[src/rtl/ov7670_capture.sv]
// OV7670 pixel capture: oversamples the camera bus on clk, pairs bytes into RGB565
// words and emits frame-buffer writes. Optional 2:1 decimation via OV7670_DECIMATE_EN.
module ov7670_capture #(
  parameter int H_PIXELS = 640,
  parameter int V_LINES  = 480,
  parameter int ADDR_W   = 19
) (
  input  logic              clk,
  input  logic              resetn,
  input  logic              enable,
  input  logic              pclk,
  input  logic              vsync,
  input  logic              href,
  input  logic [7:0]        d,
  output logic              we,
  output logic [ADDR_W-1:0] addr,
  output logic [15:0]       dout,
  output logic              frame_done,
  output logic              overflow
);

`ifdef OV7670_DECIMATE_EN
  localparam int FRAME_PIXELS = H_PIXELS * V_LINES / 4;
`else
  localparam int FRAME_PIXELS = H_PIXELS * V_LINES;
`endif
  localparam logic [ADDR_W-1:0] LAST_ADDR = ADDR_W'(FRAME_PIXELS - 1);

  typedef enum logic [1:0] {IDLE, WAIT_FRAME, ACTIVE} state_t;

  state_t      state;
  logic [2:0]  pclk_sr, vsync_sr, href_sr;
  logic [7:0]  d_s1, d_s2, d_q;
  logic        pclk_rise, vs_rise, vs_fall, vs_q, href_q;
  logic        phase, wrote, full, keep_pixel;
  logic [7:0]  hi;

  // Edge detection is registered so the byte, href and vsync seen by the FSM
  // all come from the same sample of the camera bus.
  always_ff @(posedge clk) begin
    if (!resetn) begin
      pclk_sr   <= '0;
      vsync_sr  <= '0;
      href_sr   <= '0;
      d_s1      <= '0;
      d_s2      <= '0;
      d_q       <= '0;
      pclk_rise <= 1'b0;
      vs_rise   <= 1'b0;
      vs_fall   <= 1'b0;
      vs_q      <= 1'b0;
      href_q    <= 1'b0;
    end else begin
      pclk_sr   <= {pclk_sr[1:0], pclk};
      vsync_sr  <= {vsync_sr[1:0], vsync};
      href_sr   <= {href_sr[1:0], href};
      d_s1      <= d;
      d_s2      <= d_s1;
      d_q       <= d_s2;
      pclk_rise <= pclk_sr[1] & ~pclk_sr[2];
      vs_rise   <= vsync_sr[1] & ~vsync_sr[2];
      vs_fall   <= ~vsync_sr[1] & vsync_sr[2];
      vs_q      <= vsync_sr[1];
      href_q    <= href_sr[1];
    end
  end

`ifdef OV7670_DECIMATE_EN
  logic href_q2, line_odd, pix_odd;

  always_ff @(posedge clk) begin
    if (!resetn) href_q2 <= 1'b0;
    else         href_q2 <= href_q;
  end

  always_comb keep_pixel = ~(line_odd | pix_odd);
`else
  always_comb keep_pixel = 1'b1;
`endif

  always_ff @(posedge clk) begin
    if (!resetn) begin
      state      <= IDLE;
      we         <= 1'b0;
      addr       <= '0;
      dout       <= '0;
      frame_done <= 1'b0;
      overflow   <= 1'b0;
      phase      <= 1'b0;
      hi         <= '0;
      wrote      <= 1'b0;
      full       <= 1'b0;
`ifdef OV7670_DECIMATE_EN
      line_odd   <= 1'b0;
      pix_odd    <= 1'b0;
`endif
    end else begin
      we         <= 1'b0;
      frame_done <= 1'b0;
      // Advance after each write; the last address is held and marked full.
      if (we) begin
        if (addr == LAST_ADDR) full <= 1'b1;
        else                   addr <= addr + 1'b1;
      end
      case (state)
        IDLE: begin
          phase <= 1'b0;
          if (enable && vs_rise) state <= WAIT_FRAME;
        end
        WAIT_FRAME: begin
          addr     <= '0;
          overflow <= 1'b0;
          phase    <= 1'b0;
          wrote    <= 1'b0;
          full     <= 1'b0;
`ifdef OV7670_DECIMATE_EN
          line_odd <= 1'b0;
`endif
          if (vs_fall) state <= ACTIVE;
        end
        ACTIVE: begin
          if (vs_rise) begin
            frame_done <= wrote;
            phase      <= 1'b0;
            state      <= enable ? WAIT_FRAME : IDLE;
          end else if (!href_q || vs_q) begin
            phase <= 1'b0;
          end else if (pclk_rise) begin
            if (!phase) begin
              hi    <= d_q;
              phase <= 1'b1;
            end else begin
              phase <= 1'b0;
              if (keep_pixel) begin
                if (full) begin
                  overflow <= 1'b1;
                end else begin
                  we    <= 1'b1;
                  dout  <= {hi, d_q};
                  wrote <= 1'b1;
                end
              end
`ifdef OV7670_DECIMATE_EN
              pix_odd <= ~pix_odd;
`endif
            end
          end
`ifdef OV7670_DECIMATE_EN
          if (href_q && !href_q2) pix_odd  <= 1'b0;
          if (!href_q && href_q2) line_odd <= ~line_odd;
`endif
        end
        default: state <= IDLE;
      endcase
    end
  end

endmodule

[config.mk]
export PLATFORM = ihp-sg13g2
export DESIGN_NAME = ov7670_capture
export DESIGN_NICKNAME = d
export VERILOG_FILES = /design/src/rtl/ov7670_capture.sv
export SDC_FILE = /design/constraint.sdc
export NUM_CORES = 1
export LEC_CHECK = 0
export ABC_AREA = 0
export BUFFER_PORTS_ARGS = -buffer_cell sg13g2_buf_2
export CORE_MARGIN = 17
export CORE_UTILIZATION = 58
export CTS_CLUSTER_DIAMETER = 30
export DETAILED_ROUTE_END_ITERATION = 8
export PLACE_DENSITY = 0.85
export SYNTH_ARGS = -nofsm -noshare
export SYNTH_HDL_FRONTEND = slang
export SYNTH_SLANG_ARGS = --single-unit
[constraint.sdc]
create_clock -name clk -period 3.3 [get_ports clk]
set_clock_uncertainty 0.15 [all_clocks]
set_input_delay 0.33 -clock clk [delete_from_list [all_inputs] [get_ports clk]]
set_output_delay 0.33 -clock clk [all_outputs]
set_load 0.1 [all_outputs]
# Word-level counts from Yosys, hierarchy flattened
# Index checks and enable logic that the tools add are counted.
word_totals:
  ff_bits: 88
  input_bits: 14
  output_inout_bits: 38
  word_cells: 90
op_classes:
  addsub: 1
  eq_ne: 13
  mux: 23
  n_bitwise: 14
  n_reduce_logical: 18
op_table:
  columns: ["operator", "count"]
  rows:
  - ["adder 19 x 1 -> 19 bit, second input constant", 1]
  - ["equality test 19 bit, second input constant", 1]
  - ["!= test 2 bit, second input constant", 9]
  - ["AND reduction 6 bit", 3]
  - ["2-to-1 mux 1 bit", 16]
  - ["inverter 1 bit", 11]
  - ["2-to-1 mux 2 bit", 3]
  - ["case mux 1 bit (2 select lines)", 3]
  - ["case mux 2 bit (3 select lines)", 1]
  - ["AND reduction 2 bit", 3]
  - ["AND reduction 3 bit", 2]
  - ["OR reduction 6 bit", 1]
  - ["AND reduction 5 bit", 1]
  - ["!= test 4 bit, second input constant", 1]
  - ["nonzero test 2 bit", 2]
  - ["OR reduction 2 bit", 2]
  - ["AND 1 bit", 3]
  - ["equality test 2 x 1 -> 1 bit, second input constant", 1]
  - ["equality test 2 bit, second input constant", 1]
  - ["zero test 2 bit", 1]
  - ["logical AND 1 bit", 1]
  - ["zero test 1 bit", 1]
  - ["logical OR 1 bit", 1]

# Longest topological paths before layout
# Gate-level depths: netlist of run 1.
logic_depth:
  word_depth: 6
  depth_mapped: 6

# Least setup slack after synthesis of run 1
# No wires, ideal clock.
synth_timing:
  path_kind: "register to register"
  from: "reg addr[2]"
  to: "reg addr[12]"
  setup_time_ns: 0.122
  arrival_time_ns: 1.357
  required_ns: 3.028
  setup_slack_ns: 1.671
  stages_incl_launch_ff: 7
  path_buffers: 2
  synth_period_minus_slack_ns: 1.629
  cell_sequence: "dfrbpq_1 > and4_1 > buf_1 > nand3b_1 > buf_1 > nor3_1 > mux2_1"
synth_between:
  elab_chain_cells: 3
  word_cells_on_any_way: 4
synth_rtl:
  columns: ["item", "line_no", "text"]
  rows:
  - ["start, declared", "16", "output logic [ADDR_W-1:0] addr,"]
  - ["start signal, assigned", "103", "else addr <= addr + 1'b1;"]
  - ["parallel branches: the longest is 3 deep, another holds adder 19 x 1 -> 19 bit", null, null]
# Several ways; the timed one is not identified.
# A chain may end at the register's enable or synchronous reset.

# Worst setup path in the final report of run 1
layout_timing:
  from: "reg state[0]"
  to: "reg dout[2]"
layout_between:
  elab_chain_cells: 2
layout_rtl:
  columns: ["item", "line_no", "text"]
  rows:
  - ["start, declared", "31", "state_t state;"]
  - ["start signal, assigned", "125", "state <= enable ? WAIT_FRAME : IDLE;"]
  - ["equality test 2 bit", "105", "case (state)"]
  - ["AND reduction 6 bit (no source line)", null, null]
  - ["end signal, assigned", "139", "dout <= {hi, d_q};"]
  - ["end, declared", "17", "output logic [15:0] dout,"]
# No other way between the ends.

==> results of run 1 <==
-- cells by family after synthesis --
| kind of cell | Yosys count |
|---|---|
| AND/OR/NAND/NOR | 156 |
| flip-flops | 87 |
| AO/OA/AOI/OAI | 34 |
| multiplexers | 24 |
| buffers and inverters | 22 |
| XOR/XNOR | 2 |
| other | 1 |
-- report_power, final --
part | internal [mW] | switching [mW] | total [mW]
logic | 0.0210 | 0.0295 | 0.0506
clock network | 0.373 | 0.268 | 0.641
registers | 1.44 | 0.00382 | 1.45
-- layer usage --
metal,vias up,GRT usage [%],routed length (microns)
Metal5,-,0,0
Metal4,0,0.511,314
Metal3,50,10.2,3790
Metal2,1055,21.2,6230
Metal1,1432,-,-
-- worst register-to-register path, stage by stage, from the launching register on --
cell and delay [ns]:
dfrbpq_1 0.22, nand2b_2 0.15, nor4_2 0.25, buf_1 0.23, buf_1 0.23, mux2_2 0.23
and2_1 0.08
-- synth_stat cells --
master,n,area [sq um]
nor4_1,4,43.5
or3_1,3,38.1
and2_1,63,572
dfrbpq_1,87,4260
nor4_2,1,21.8
nand3b_1,5,63.5
nand2_1,19,138
or2_1,1,9.07
a21oi_1,15,136
a21o_1,1,12.7
tiehi,1,7.26
nand3_1,13,118
nor3_1,8,72.6
buf_1,16,116
nor2_1,17,123
or4_1,1,14.5
buf_8,1,23.6
xnor2_1,2,29.0
o21ai_1,18,163
nor2b_1,2,18.1
nand2b_2,2,29.0
and4_1,3,43.5
nand4_1,7,76.2
mux2_2,7,140
mux2_1,17,308
inv_1,5,27.2
nand2b_1,7,63.5
-- per-stage QoR --
stage                     worst slack (ns)  total power [mW]
final                                 1.65              2.14
after global routing                  1.54              2.20
after CTS                             1.64              2.15
after detailed placement              1.66              1.50
after global placement                1.69              1.50
after floorplan                       1.67              1.49
-- flip-flops by register name, indices dropped and copies added, names as in the netlist, 2 cells and up --
signal,count
hi,8
addr,19
d_s2,8
dout,16
state,2
href_sr,2
d_s1,8
vsync_sr,2
d_q,8
pclk_sr,3
-- repair_timing --
| item | CTS | global route |
|---|---|---|
| setup buffers | 0 | 0 |
| endpoints found under the hold margin | 11 | 0 |
| hold buffers | 12 | 0 |
-- layout make-up --
type,count,share of cell area (%)
Clock buffer,17,4.67
Clock inverter,9,0.583
Inverter,5,0.324
Multi-Input combinational cell,216,26.6
Sequential cell,87,50.7
Tie cell,87,7.52
Timing Repair Buffer,83,9.57
-- how the worst max path moves through the flow --
stage,startpoint,to
detailed placement,state[1],dout[3]
global route,state[1],dout[2]
CTS,state[1],dout[1]
finish,state[0],dout[2]
global placement,state[0],dout[1]
floorplan,addr[2],addr[12]
==> run metrics, run 1 <==
global-route wire length before repair=about 17 mm; Final Hold Fails=0; Ports=52; Leak=between 200 and 250 nW; R2R Path Start=state[0]; area occupied by multi-input gates=approximately 2200 sq um; TAP cells=0; TNS Setup=0 ns; xor/xnor share of the synthesized area=less than 1%; reg2reg path depth=6; Top delay family on crit path=simple AND/OR/NAND/NOR gates; most frequent cells in the layout=dfrbpq_1, tiehi, and2_1; Worst EP arrival=roughly 1.7 ns; worst-path fanout max=7; FILL cells=about 440; Final Cell Area=approximately 8400 sq um; Sequential Area=between 4000 and 5000 sq um; final worst-path cycle share=between 50% and 60%; FF-to-FF setup slack=1.65 ns; Clk Latency, worst-skew pair=0.33 ns; Critical Path Max Stage Delay=approximately 0.25 ns; share of layout cells above drive strength 1=around 15%; global placer's final weighted congestion=0.482; Residual DRC=0; Die Area=19900 sq um; Starting Density=61.3%; Layout Utilization=roughly 77%; detailed placement HPWL=between 7 and 8 mm; Reg clk slew, reported paths=around 0.030 ns; CTS tree=built; wire per inst=approximately 21 microns; clock sink count=87; clock period minus worst slack=1.65 ns; WHS Path Cells=1; area of placed instances=7760 sq um; RSZ-0062 raised after global routing=no; fmax=605 MHz; number of detailed-route iterations in the first pass=4; DRT iter0 DRCs=around 130; final non-filler cell total=roughly 500; sequential share of the synthesized area=a little under two thirds; Max-Cap Viols=0; # nets final=around 510; pins over their fanout limit=1; CTS Buf Count=17; status=finished with violations; Mapped Avg Cell Area=around 20 sq um; WHS=between 0.08 and 0.09 ns; Syn. warnings=1; Slew @ Worst Pin=0.481 ns; Worst setup SP type=register; Crit. End Element=register; root buf cell=buf_4; Hold Path End=pclk_rise; Cells after Synth=roughly 330; Antenna diodes=0; Die W=141 microns; total gr overflow=0; cell count after placement=around 470; vias in the first global route=2641; initial antenna violation count=0; Total Routed Length=10.3 mm; Pwr Density=255 nW/um^2; Max-slew headroom=roughly four fifths; CTS Buffer Depth=2; Worst EP required=3.36 ns; Global Route Usage Sum=between 7 and 8%; Core Area=10900 sq um; max-slew violations=0; cell repeated most along the worst path=buf_1; main combinational cell family by area after synthesis=simple AND/OR/NAND/NOR gates; die height=around 140 microns; failing checks=max-fanout violations; post-synthesis mux area share=roughly 6.7%; crit path cell chain=nand2b_2 -> nor4_2 -> buf_1 -> buf_1 -> mux2_2 -> and2_1; Synth cell types=27; largest net degree at the start of global routing=17; Hold Path Class=register to register; via/cell ratio=5.03; RR Endpoint=dout[2]; H-tree depth=4; Worst IR Drop VDD=0.00351 V; DR vias=roughly 2.5k; endpoints failing setup=0; worst hold path startpoint=pclk_sr[2]; Mapped Area=approximately 6700 sq um; simple-gate share of the synthesized area=between 20% and 30%; Setup CP Type=register to register; Crit path depth=6; I/O Buffers=between 50 and 60; Post-CTS Resized=0; CP bufs+invs=2; CP max-delay cell=nor4_2; Antenna Violating Nets Remaining=0; post-synthesis compound-gate area fraction=4.68%; Site Rows=27; synthesis-to-finish area growth=25.9%; Yosys reg bits=between 80 and 90
No activity file was read; power rests on OpenSTA's default activity.
==> run 2, diff against run 1 <==
--- a/config.mk
+++ b/config.mk
@@ -8,10 +8,10 @@
 export ABC_AREA = 0
 export BUFFER_PORTS_ARGS = -buffer_cell sg13g2_buf_2
 export CORE_MARGIN = 17
-export CORE_UTILIZATION = 58
+export CORE_UTILIZATION = 56
 export CTS_CLUSTER_DIAMETER = 30
 export DETAILED_ROUTE_END_ITERATION = 8
-export PLACE_DENSITY = 0.85
+export PLACE_DENSITY = 0.83
 export SYNTH_ARGS = -nofsm -noshare
 export SYNTH_HDL_FRONTEND = slang
 export SYNTH_SLANG_ARGS = --single-unit
==> constraint.sdc (replaced) <==
create_clock -name clk -period 1.71 [get_ports clk]
set_clock_uncertainty 0.15 [all_clocks]
set_input_delay 0.171 -clock clk [delete_from_list [all_inputs] [get_ports clk]]
set_output_delay 0.171 -clock clk [all_outputs]
set_load 0.1 [all_outputs]
==> run metrics, run 2 (synthesis results as in run 1) <==
root buf cell=buf_4; CTS Buffer Depth=2; Total Routed Length=roughly 9.6 mm; grt Metal3 use=9.53%; Pwr Density=between 400 and 500 nW/um^2; detailed placement HPWL=around 7.2 mm; share of layout cells above drive strength 1=between 15 and 20%; DR vias=approximately 2.5k; number of detailed-route iterations in the first pass=4; final worst-path cycle share=85.1%; top flop regs=addr: 19 flops, dout: 16 flops; Worst setup SP type=register; Biggest register=addr; fmax=687 MHz; worst slack at placement=between 0.2 and 0.3 ns; Starting Density=just under 60%; Leak=243 nW; global-route wire length before repair=15.8 mm; Setup CP Type=register to register; Global Route Usage Sum=6.92%; Crit. End Element=register; Residual DRC=0; synthesis-to-finish area growth=26.7%; Worst IR Drop VDD=around 0.0045 V; status=finished with violations; Clk Latency, worst-skew pair=~0.33 ns; H-tree depth=4; via/cell ratio=between 4 and 5; max-slew violations=0; Worst EP required=1.78 ns; Slew @ Worst Pin=approximately 0.30 ns; Final Hold Fails=0; RSZ-0062 raised after global routing=no; CTS Buf Count=17; crit path cell chain=nand4_1 -> nor2_1 -> a21oi_1 -> mux2_1; TAP cells=0; total gr overflow=0; Hold Path Class=register to register; DRT iter0 DRCs=122; Die Area=between 20000 and 25000 sq um; Reg clk slew, reported paths=roughly 0.030 ns; gr busiest metal=Metal2; Max-slew headroom=around 88%; total setup buffers inserted after CTS=0; Ports=52; global placer's final weighted congestion=0.482; Core Area=~11000 sq um; worst-path fanout max=7; CP bufs+invs=0; wire per inst=approximately 19 microns; Top delay family on crit path=simple AND/OR/NAND/NOR gates; largest net degree at the start of global routing=17; TNS Setup=0 ns; Antenna Violating Nets Remaining=0; Worst EP arrival=about 1.5 ns; Largest register FFs=19; endpoints failing setup=0; Antenna diodes=0; die height=roughly 140 microns; failing checks=max-fanout violations; FILL cells=between 400 and 500; Critical Path Max Stage Delay=around 0.31 ns; I/O Buffers=a little over 50; clock sink count=87; final worst slack=~0.25 ns; pins over their fanout limit=1; Site Rows=28; CP max-delay cell=nand4_1; CTS tree=built; initial antenna violation count=0; vias in the first global route=approximately 2.6k; clock period minus worst slack=1.46 ns; global-route Metal2 utilization=19.1%; most frequent cells in the layout=dfrbpq_1, tiehi, and2_1; Metal4 Use GR=less than 1%; Layout Utilization=about 74%; Max-Cap Viols=0; Die W=143 microns; # nets final=517
run 2: cell count changes in the layout (fill, tap and decap cells not counted):
cell           delta
dlygate4sd3_1     +1
buf_2             +1
buf_1             +4
run 2: repair_timing:
action | in CTS | in global routing
hold endpoints to repair | 16 | 0
endpoints found under the setup margin | 0 | 0
gates resized for setup | 0 | 0
hold buffers | 13 | 0
run 2: path summary, 6_finish.rpt:
| check | from | to | slack [ns] | cells past startpoint |
|---|---|---|---|---|
| setup reg to reg | addr[3] | addr[3] | 0.25 | 4 |
| hold / removal | pclk_sr[2] | pclk_rise | 0.08 | 1 |
| setup / recovery | addr[3] | addr[3] | 0.25 | 4 |
| hold reg to reg | pclk_sr[2] | pclk_rise | 0.08 | 1 |
run 2: stage by stage:
step	std cells	cell area [sq um]	power [mW]	hold WS (ns)
after CTS	510	8450	4.13	0.0796
after global routing	510	8450	4.23	0.0835
final	510	8450	4.10	0.0769
after detailed placement	471	7800	2.89	0.0711
after global placement	471	7800	2.89	0.0679
after floorplan	412	7290	2.87	0.0644
run 2: area by class of cell:
type / count / area [sq um] / share of cell area [%]
repair buffers: 89 / 858 / 10.2
tie cells: 87 / 631 / 7.47
clock inverters: 9 / 49.0 / 0.580
flip-flops and latches: 87 / 4260 / 50.4
inverters: 5 / 27.2 / 0.322
clock buffers: 17 / 392 / 4.64
multi-input cells: 216 / 2230 / 26.4
run 2: routing by layer:
metal   part of all wire, %  routed length, microns
Metal2                   59                    5710
Metal3                   38                    3680
Metal4                  2.3                     217
Metal5                    0                       0
run 2: report_power, final:
group          total (mW)  switching, mW  internal (mW)
clock                1.21          0.494          0.720
combinational      0.0964         0.0541         0.0422
sequential           2.79        0.00667           2.78
